File: config.mk
export PLATFORM = asap7
export DESIGN_NAME = mont_mult_rr_arbiter
export DESIGN_NICKNAME = d
export VERILOG_FILES = /design/src/rtl/mont_mult_rr_arbiter_pkg.sv /design/src/rtl/mont_mult_rr_arbiter_rr_pick.sv /design/src/rtl/mont_mult_rr_arbiter.sv
export SDC_FILE = /design/constraint.sdc
export NUM_CORES = 1
export LEC_CHECK = 0
export ABC_AREA = 1
export BUFFER_PORTS_ARGS = -buffer_cell BUFx4_ASAP7_75t_R
export CORE_ASPECT_RATIO = 0.8
export CORE_MARGIN = 0.75
export CORE_UTILIZATION = 62
export CORNER = TC
export CTS_CLUSTER_SIZE = 24
export DETAILED_ROUTE_END_ITERATION = 10
export HOLD_SLACK_MARGIN = 8.0
export PLACE_DENSITY = 0.87
export SETUP_SLACK_MARGIN = 30.0
export SLEW_MARGIN = 20
export SYNTH_ARGS = -nofsm -noshare
export SYNTH_HDL_FRONTEND = slang
export SYNTH_HIERARCHICAL = 1
export SYNTH_MINIMUM_KEEP_SIZE = 0
export SYNTH_SLANG_ARGS = --single-unit
File: constraint.sdc
# times in ps, capacitances in fF
create_clock -name clk -period 800 [get_ports clk]
set_input_delay 40 -clock clk [delete_from_list [all_inputs] [get_ports clk]]
set_output_delay 40 -clock clk [all_outputs]
set_load 0.5 [all_outputs]
File: src/rtl/mont_mult_rr_arbiter_pkg.sv
// Shared definitions for the Montgomery multiplier round-robin arbiter.
// Holds the FSM state encodings and the CLOG2 helper macro used to size
// the owner index.
// No ports (package).

`ifndef CLOG2
`define CLOG2(x) $clog2(x)
`endif

package mont_mult_rr_arbiter_pkg;

   typedef enum logic [1:0] {
      ST_IDLE  = 2'd0,
      ST_START = 2'd1,
      ST_RUN   = 2'd2,
      ST_HOLD  = 2'd3
   } arb_state_e;

endpackage

File: src/rtl/mont_mult_rr_arbiter_rr_pick.sv
// Combinational round-robin pick: finds the first set request bit at or
// after ptr, wrapping modulo NUM_REQ.
// Ports:
//   req      in  NUM_REQ      request vector
//   ptr      in  NUM_REQ_LOG  highest-priority index
//   pick     out NUM_REQ      one-hot selected requester (0 when req==0)
//   pick_idx out NUM_REQ_LOG  binary index of the selected requester

module mont_mult_rr_arbiter_rr_pick #(
   parameter int NUM_REQ     = 4,
   parameter int NUM_REQ_LOG = 2
) (
   input  logic [NUM_REQ-1:0]     req,
   input  logic [NUM_REQ_LOG-1:0] ptr,
   output logic [NUM_REQ-1:0]     pick,
   output logic [NUM_REQ_LOG-1:0] pick_idx
);

   logic [NUM_REQ-1:0]   rot;
   logic [NUM_REQ_LOG:0] off;
   logic [NUM_REQ_LOG:0] sum;

   always_comb begin
      // Rotating the doubled vector right by ptr puts requester ptr at bit 0,
      // so a plain lowest-bit priority encode gives the distance from ptr.
      rot = NUM_REQ'({req, req} >> ptr);
      off = '0;
      for (int i = NUM_REQ - 1; i >= 0; i--) begin
         if (rot[i]) off = (NUM_REQ_LOG + 1)'(i);
      end
      sum = {1'b0, ptr} + off;
      if (sum >= (NUM_REQ_LOG + 1)'(NUM_REQ)) sum = sum - (NUM_REQ_LOG + 1)'(NUM_REQ);
      pick_idx = sum[NUM_REQ_LOG-1:0];
      pick = '0;
      if (|req) pick[pick_idx] = 1'b1;
   end

endmodule

File: src/rtl/mont_mult_rr_arbiter.sv
// Round-robin arbiter/sequencer sharing one two-lane Montgomery multiplier
// between NUM_REQ requesters. Grants exclusive ownership, issues a 1-cycle
// start, waits for done, then holds the result memories for the owner until
// it releases them. All outputs are registered.
// Optional feature macro: MONT_ARB_PERF_CNT_EN (adds op_cnt / busy_cnt).
// Ports:
//   clk        in   1                    clock
//   rst        in   1                    synchronous reset, active-high
//   req        in   NUM_REQ              level request per requester
//   release_i  in   NUM_REQ              owner finished reading results (pulse)
//   grant      out  NUM_REQ              one-hot ownership, START..HOLD
//   owner      out  NUM_REQ_LOG          binary owner index (mux select)
//   busy       out  1                    any state other than IDLE
//   mult_start out  1                    1-cycle multiplier start
//   mult_done  in   1                    1-cycle multiplier done
//   req_done   out  NUM_REQ              1-cycle results-readable pulse to owner
//   proto_err  out  1                    sticky, set by unexpected mult_done
//   op_cnt     out  NUM_REQ*CNT_WIDTH    completed ops per requester (perf build)
//   busy_cnt   out  CNT_WIDTH            busy cycles (perf build)
//
// state   | meaning
// IDLE    | no owner; arbitrate on any req
// START   | owner granted, mult_start high this cycle
// RUN     | multiplier running, waiting for mult_done
// HOLD    | results readable by owner until release_i[owner]

module mont_mult_rr_arbiter
   import mont_mult_rr_arbiter_pkg::*;
#(
   parameter int NUM_REQ     = 4,
   parameter int NUM_REQ_LOG = `CLOG2(NUM_REQ),
   parameter int CNT_WIDTH   = 32
) (
   input  logic                   clk,
   input  logic                   rst,
   input  logic [NUM_REQ-1:0]     req,
   input  logic [NUM_REQ-1:0]     release_i,
   output logic [NUM_REQ-1:0]     grant,
   output logic [NUM_REQ_LOG-1:0] owner,
   output logic                   busy,
   output logic                   mult_start,
   input  logic                   mult_done,
   output logic [NUM_REQ-1:0]     req_done,
   output logic                   proto_err
`ifdef MONT_ARB_PERF_CNT_EN
   ,
   output logic [NUM_REQ*CNT_WIDTH-1:0] op_cnt,
   output logic [CNT_WIDTH-1:0]         busy_cnt
`endif
);

   arb_state_e state_q, state_d;

   logic [NUM_REQ_LOG-1:0] ptr_q, ptr_d;
   logic [NUM_REQ-1:0]     grant_d;
   logic [NUM_REQ_LOG-1:0] owner_d;
   logic                   busy_d;
   logic                   mult_start_d;
   logic [NUM_REQ-1:0]     req_done_d;
   logic                   proto_err_d;

   logic [NUM_REQ-1:0]     pick;
   logic [NUM_REQ_LOG-1:0] pick_idx;

   mont_mult_rr_arbiter_rr_pick #(
      .NUM_REQ     (NUM_REQ),
      .NUM_REQ_LOG (NUM_REQ_LOG)
   ) u_rr_pick (
      .req      (req),
      .ptr      (ptr_q),
      .pick     (pick),
      .pick_idx (pick_idx)
   );

   always_ff @(posedge clk) begin
      if (rst) begin
         state_q    <= ST_IDLE;
         ptr_q      <= '0;
         grant      <= '0;
         owner      <= '0;
         busy       <= 1'b0;
         mult_start <= 1'b0;
         req_done   <= '0;
         proto_err  <= 1'b0;
      end else begin
         state_q    <= state_d;
         ptr_q      <= ptr_d;
         grant      <= grant_d;
         owner      <= owner_d;
         busy       <= busy_d;
         mult_start <= mult_start_d;
         req_done   <= req_done_d;
         proto_err  <= proto_err_d;
      end
   end

   always_comb begin
      state_d = state_q;
      case (state_q)
         ST_IDLE:  if (|req) state_d = ST_START;
         ST_START: state_d = ST_RUN;
         ST_RUN:   if (mult_done) state_d = ST_HOLD;
         ST_HOLD:  if (release_i[owner]) state_d = ST_IDLE;
         default:  state_d = ST_IDLE;
      endcase
   end

   // Next values of the registered outputs; a release arriving with
   // mult_done is dropped because the FSM is still in RUN.
   always_comb begin
      grant_d      = grant;
      owner_d      = owner;
      busy_d       = busy;
      ptr_d        = ptr_q;
      mult_start_d = 1'b0;
      req_done_d   = '0;
      proto_err_d  = proto_err | (mult_done && (state_q != ST_RUN));
      case (state_q)
         ST_IDLE: begin
            if (|req) begin
               grant_d      = pick;
               owner_d      = pick_idx;
               busy_d       = 1'b1;
               mult_start_d = 1'b1;
            end
         end
         ST_RUN: begin
            if (mult_done) req_done_d = grant;
         end
         ST_HOLD: begin
            if (release_i[owner]) begin
               grant_d = '0;
               busy_d  = 1'b0;
               ptr_d   = (owner == NUM_REQ_LOG'(NUM_REQ - 1)) ? '0 : owner + 1'b1;
            end
         end
         default: ;
      endcase
   end

`ifdef MONT_ARB_PERF_CNT_EN
   logic [CNT_WIDTH-1:0] op_cnt_q [NUM_REQ];

   always_ff @(posedge clk) begin
      if (rst) begin
         for (int i = 0; i < NUM_REQ; i++) op_cnt_q[i] <= '0;
         busy_cnt <= '0;
      end else begin
         for (int i = 0; i < NUM_REQ; i++) begin
            if (req_done[i] && (op_cnt_q[i] != '1)) op_cnt_q[i] <= op_cnt_q[i] + 1'b1;
         end
         if (busy && (busy_cnt != '1)) busy_cnt <= busy_cnt + 1'b1;
      end
   end

   for (genvar g = 0; g < NUM_REQ; g++) begin : g_op_cnt
      assign op_cnt[g*CNT_WIDTH +: CNT_WIDTH] = op_cnt_q[g];
   end
`else
   // Counter width only matters when the perf counters are built in.
   localparam int unused_cnt_width = CNT_WIDTH;
`endif

endmodule

==> flow_metrics.tcl <==
set metrics [dict create \
    power.sequential.fraction_pct 39.8 \
    crit_fanout 14 \
    drt_pass1_iterations 2 \
    post_drt_wl_per_cell_um 1.52 \
    min-delay-path-class "input port to register" \
    post-cts-setup-buffers 0 \
    portBuffers 23 \
    pin_count_of_the_biggest_net_entering_global_routing 15 \
    post_synth.cell_area_avg_um2 0.123 \
    floorplan.die_area_um2 54.8 \
    period_share_pct 51.2 \
    cts_max_level 1 \
    lkg_pwr_nw 20.5 \
    clk_root_buffer_cell "BUFx2_ASAP7_75t_R" \
    seq_cells_post_synth 17 \
    synth_area_um2 21.5 \
    cap_viol_max_count 0 \
    die_height_um 6.77 \
    drt.antenna.violating_nets 0 \
    setup.worst_path.start_class "register" \
    first_global_vias 1481 \
    switching_component_of_the_power_mw 0.0288 \
    synth_warnings 33 \
    cts-resized-gates 0 \
    clk-insertion-delay-late_ps 44 \
    report.final.setup_viol 0 \
    final_period_minus_worst_setup_slack_ps 410 \
    overflow 0 \
    cp_cell_sequence "INVx1, INVx4, NAND2x1, AOI21x1, NOR2x2, OAI21x1, NAND3x2, OAI21x1, NAND2x1, NOR2x1, AOI211x1" \
    cellInternalPower_mw 0.0496 \
    switching_share_pct 36.7 \
    detailedPlacementHpwl_um 299 \
    worst_ep_arrival_time_ps 442 \
    detailed_place.area_um2 23.8 \
    placeable_area_um2 33.5 \
    commonest_non_fill_non_tap_cells_in_the_layout "25 x INVx1_ASAP7_75t_R, 24 x OAI21x1_ASAP7_75t_R, 23 x BUFx4_ASAP7_75t_R" \
    maxSlewViolCount 0 \
    worst_ep_required_time_ps 833 \
    clock_skew_ps 2.09 \
    clock_power_share_pct 21.7 \
    area.growth.synth_to_final_pct 12.2 \
    crit_buf_inv 2 \
    initial_core_utilization_pct 64.3 \
    finalSetupTns_ps 0 \
    io_pins 24 \
    timing.slew.headroom_pct 37.7 \
    synth_cell_types 32 \
    final_layout_size_suffix_gt1_share_pct 30.3 \
    syn_nets 186 \
    timing.fmax_ghz 2.44 \
    cts_hold_buf 0 \
    cts_max_path_buffers 2 \
    combPwrFrac_pct 38.5 \
    grt_first_pass_wirelength_um 620 \
    overall_power_mw 0.0785 \
    grt_setup_unrepaired "no" \
    wl_um 355 \
    layout.cells.most_common "INVx1_ASAP7_75t_R" \
    power_per_cell_area_nw_per_um2 3240 \
    cp_top_family "buffers and inverters" \
    vias_after_detailed_routing 1455 \
    finish.utilization_pct 72.2 \
    cts_num_sinks 17 \
    worst_slew_pin_slew_ps 199 \
    cts.reportedPaths.clkPinSlew_ps 29 \
    critical-path-slowest-cell "INVx1_ASAP7_75t_R" \
    placement_rows 19 \
    max-vdd-ir-drop_mv 1.25 \
    final_nets 207 \
    route.detailed.drc 0 \
    final_cell_area_um2 24.2 \
    post_drt_via_cell_ratio 6.24 \
    critical_path_class "register to register" \
    tritoncts_buffer_count 3 \
    finalHoldWorstSlack_ps 17.5 \
    finalWeightedCongestion 0.496 \
    run_status "finished, final reports clean" \
    synth_cells 175 \
    yosysSeqAreaShare_pct 23.0 \
    tritoncts "done" \
    endpoint_kind "register" \
    detail_route.iter0.violations 16 \
    cpPeakStageDelay_ps 92 \
    num_antenna_cells 0 \
    timing_hold_violations_final 0 \
    die_x_um 8.09 \
    grtUsageTotal_pct 8.93 \
]
flip-flops by register name, indices dropped and copies added (netlist names):
| name | count |
|---|---|
| mult_start | 1 |
| owner | 2 |
| ptr_q | 2 |
| busy | 1 |
| proto_err | 1 |
| req_done | 4 |
| state_q | 2 |
| grant | 4 |
metal layers:
layer / track usage, % / wire length [µm] / vias up
M6: 0 / 0 / 0
M4: 2.92 / 27 / 17
M5: 1.37 / 8 / 0
M3: 21.0 / 189 / 84
M2: 17.6 / 130 / 764
M1: - / - / 590
M7: 0 / 0 / -
cell usage after synthesis, drive strengths merged:
library cell,n,area [µm²]
AO21,3,0.262
AND3,6,0.539
AOI211,2,0.350
AND2,4,0.467
OR3,1,0.0875
NOR2,25,2.65
NAND3,2,0.452
NAND2,28,2.86
OAI21,24,2.80
BUF,7,1.24
XNOR2,1,0.160
NOR3,3,0.612
OR4,1,0.102
AOI21,17,1.98
OR2,1,0.117
OA21,3,0.306
DFFHQN,17,4.96
INV,30,1.60
worst paths after layout:
| path | cells after the start | to | from | slack (ps) |
|---|---|---|---|---|
| max reg2reg | 11 | owner[1] | ptr_q[0] | 390 |
| max | 11 | owner[1] | ptr_q[0] | 390 |
| min | 2 | owner[1] | rst | 17 |
| min reg2reg | 1 | ptr_q[1] | ptr_q[1] | 50 |
power groups by stage:
stage | Sequential, mW | Combinational (mW) | Clock (mW)
floorplan | 0.0305 | 0.0278 | 0
global placement | 0.0323 | 0.0294 | 0
detailed placement | 0.0324 | 0.0301 | 0
CTS | 0.0313 | 0.0303 | 0.0173
global route | 0.0315 | 0.0317 | 0.0182
finish | 0.0313 | 0.0302 | 0.0170
stage by stage:
stage	setup slack, ps	cells
after global routing	376	233
final	390	233
after CTS	394	233
after global placement	411	229
after detailed placement	395	229
after floorplan	497	175
area by class of cell:
cell class                 instances  area [µm²]
multi-input combinational        121        13.7
fill                             178        9.33
sequential                        17        4.96
timing repair buffer              23        2.35
inverter                          30        1.60
tap                               38        1.11
clock buffer                       4       0.423
logic make-up (layout without fill, tap and decap cells):
family,count (synthesis),after routing,share of synthesized area (%)
compound gates,49,49,26.5
xor+xnor,1,1,0.744
buf+inv,37,57,13.2
flops,17,17,23.0
simple gates,71,71,36.6
No activity file was read; power rests on OpenSTA's default activity.
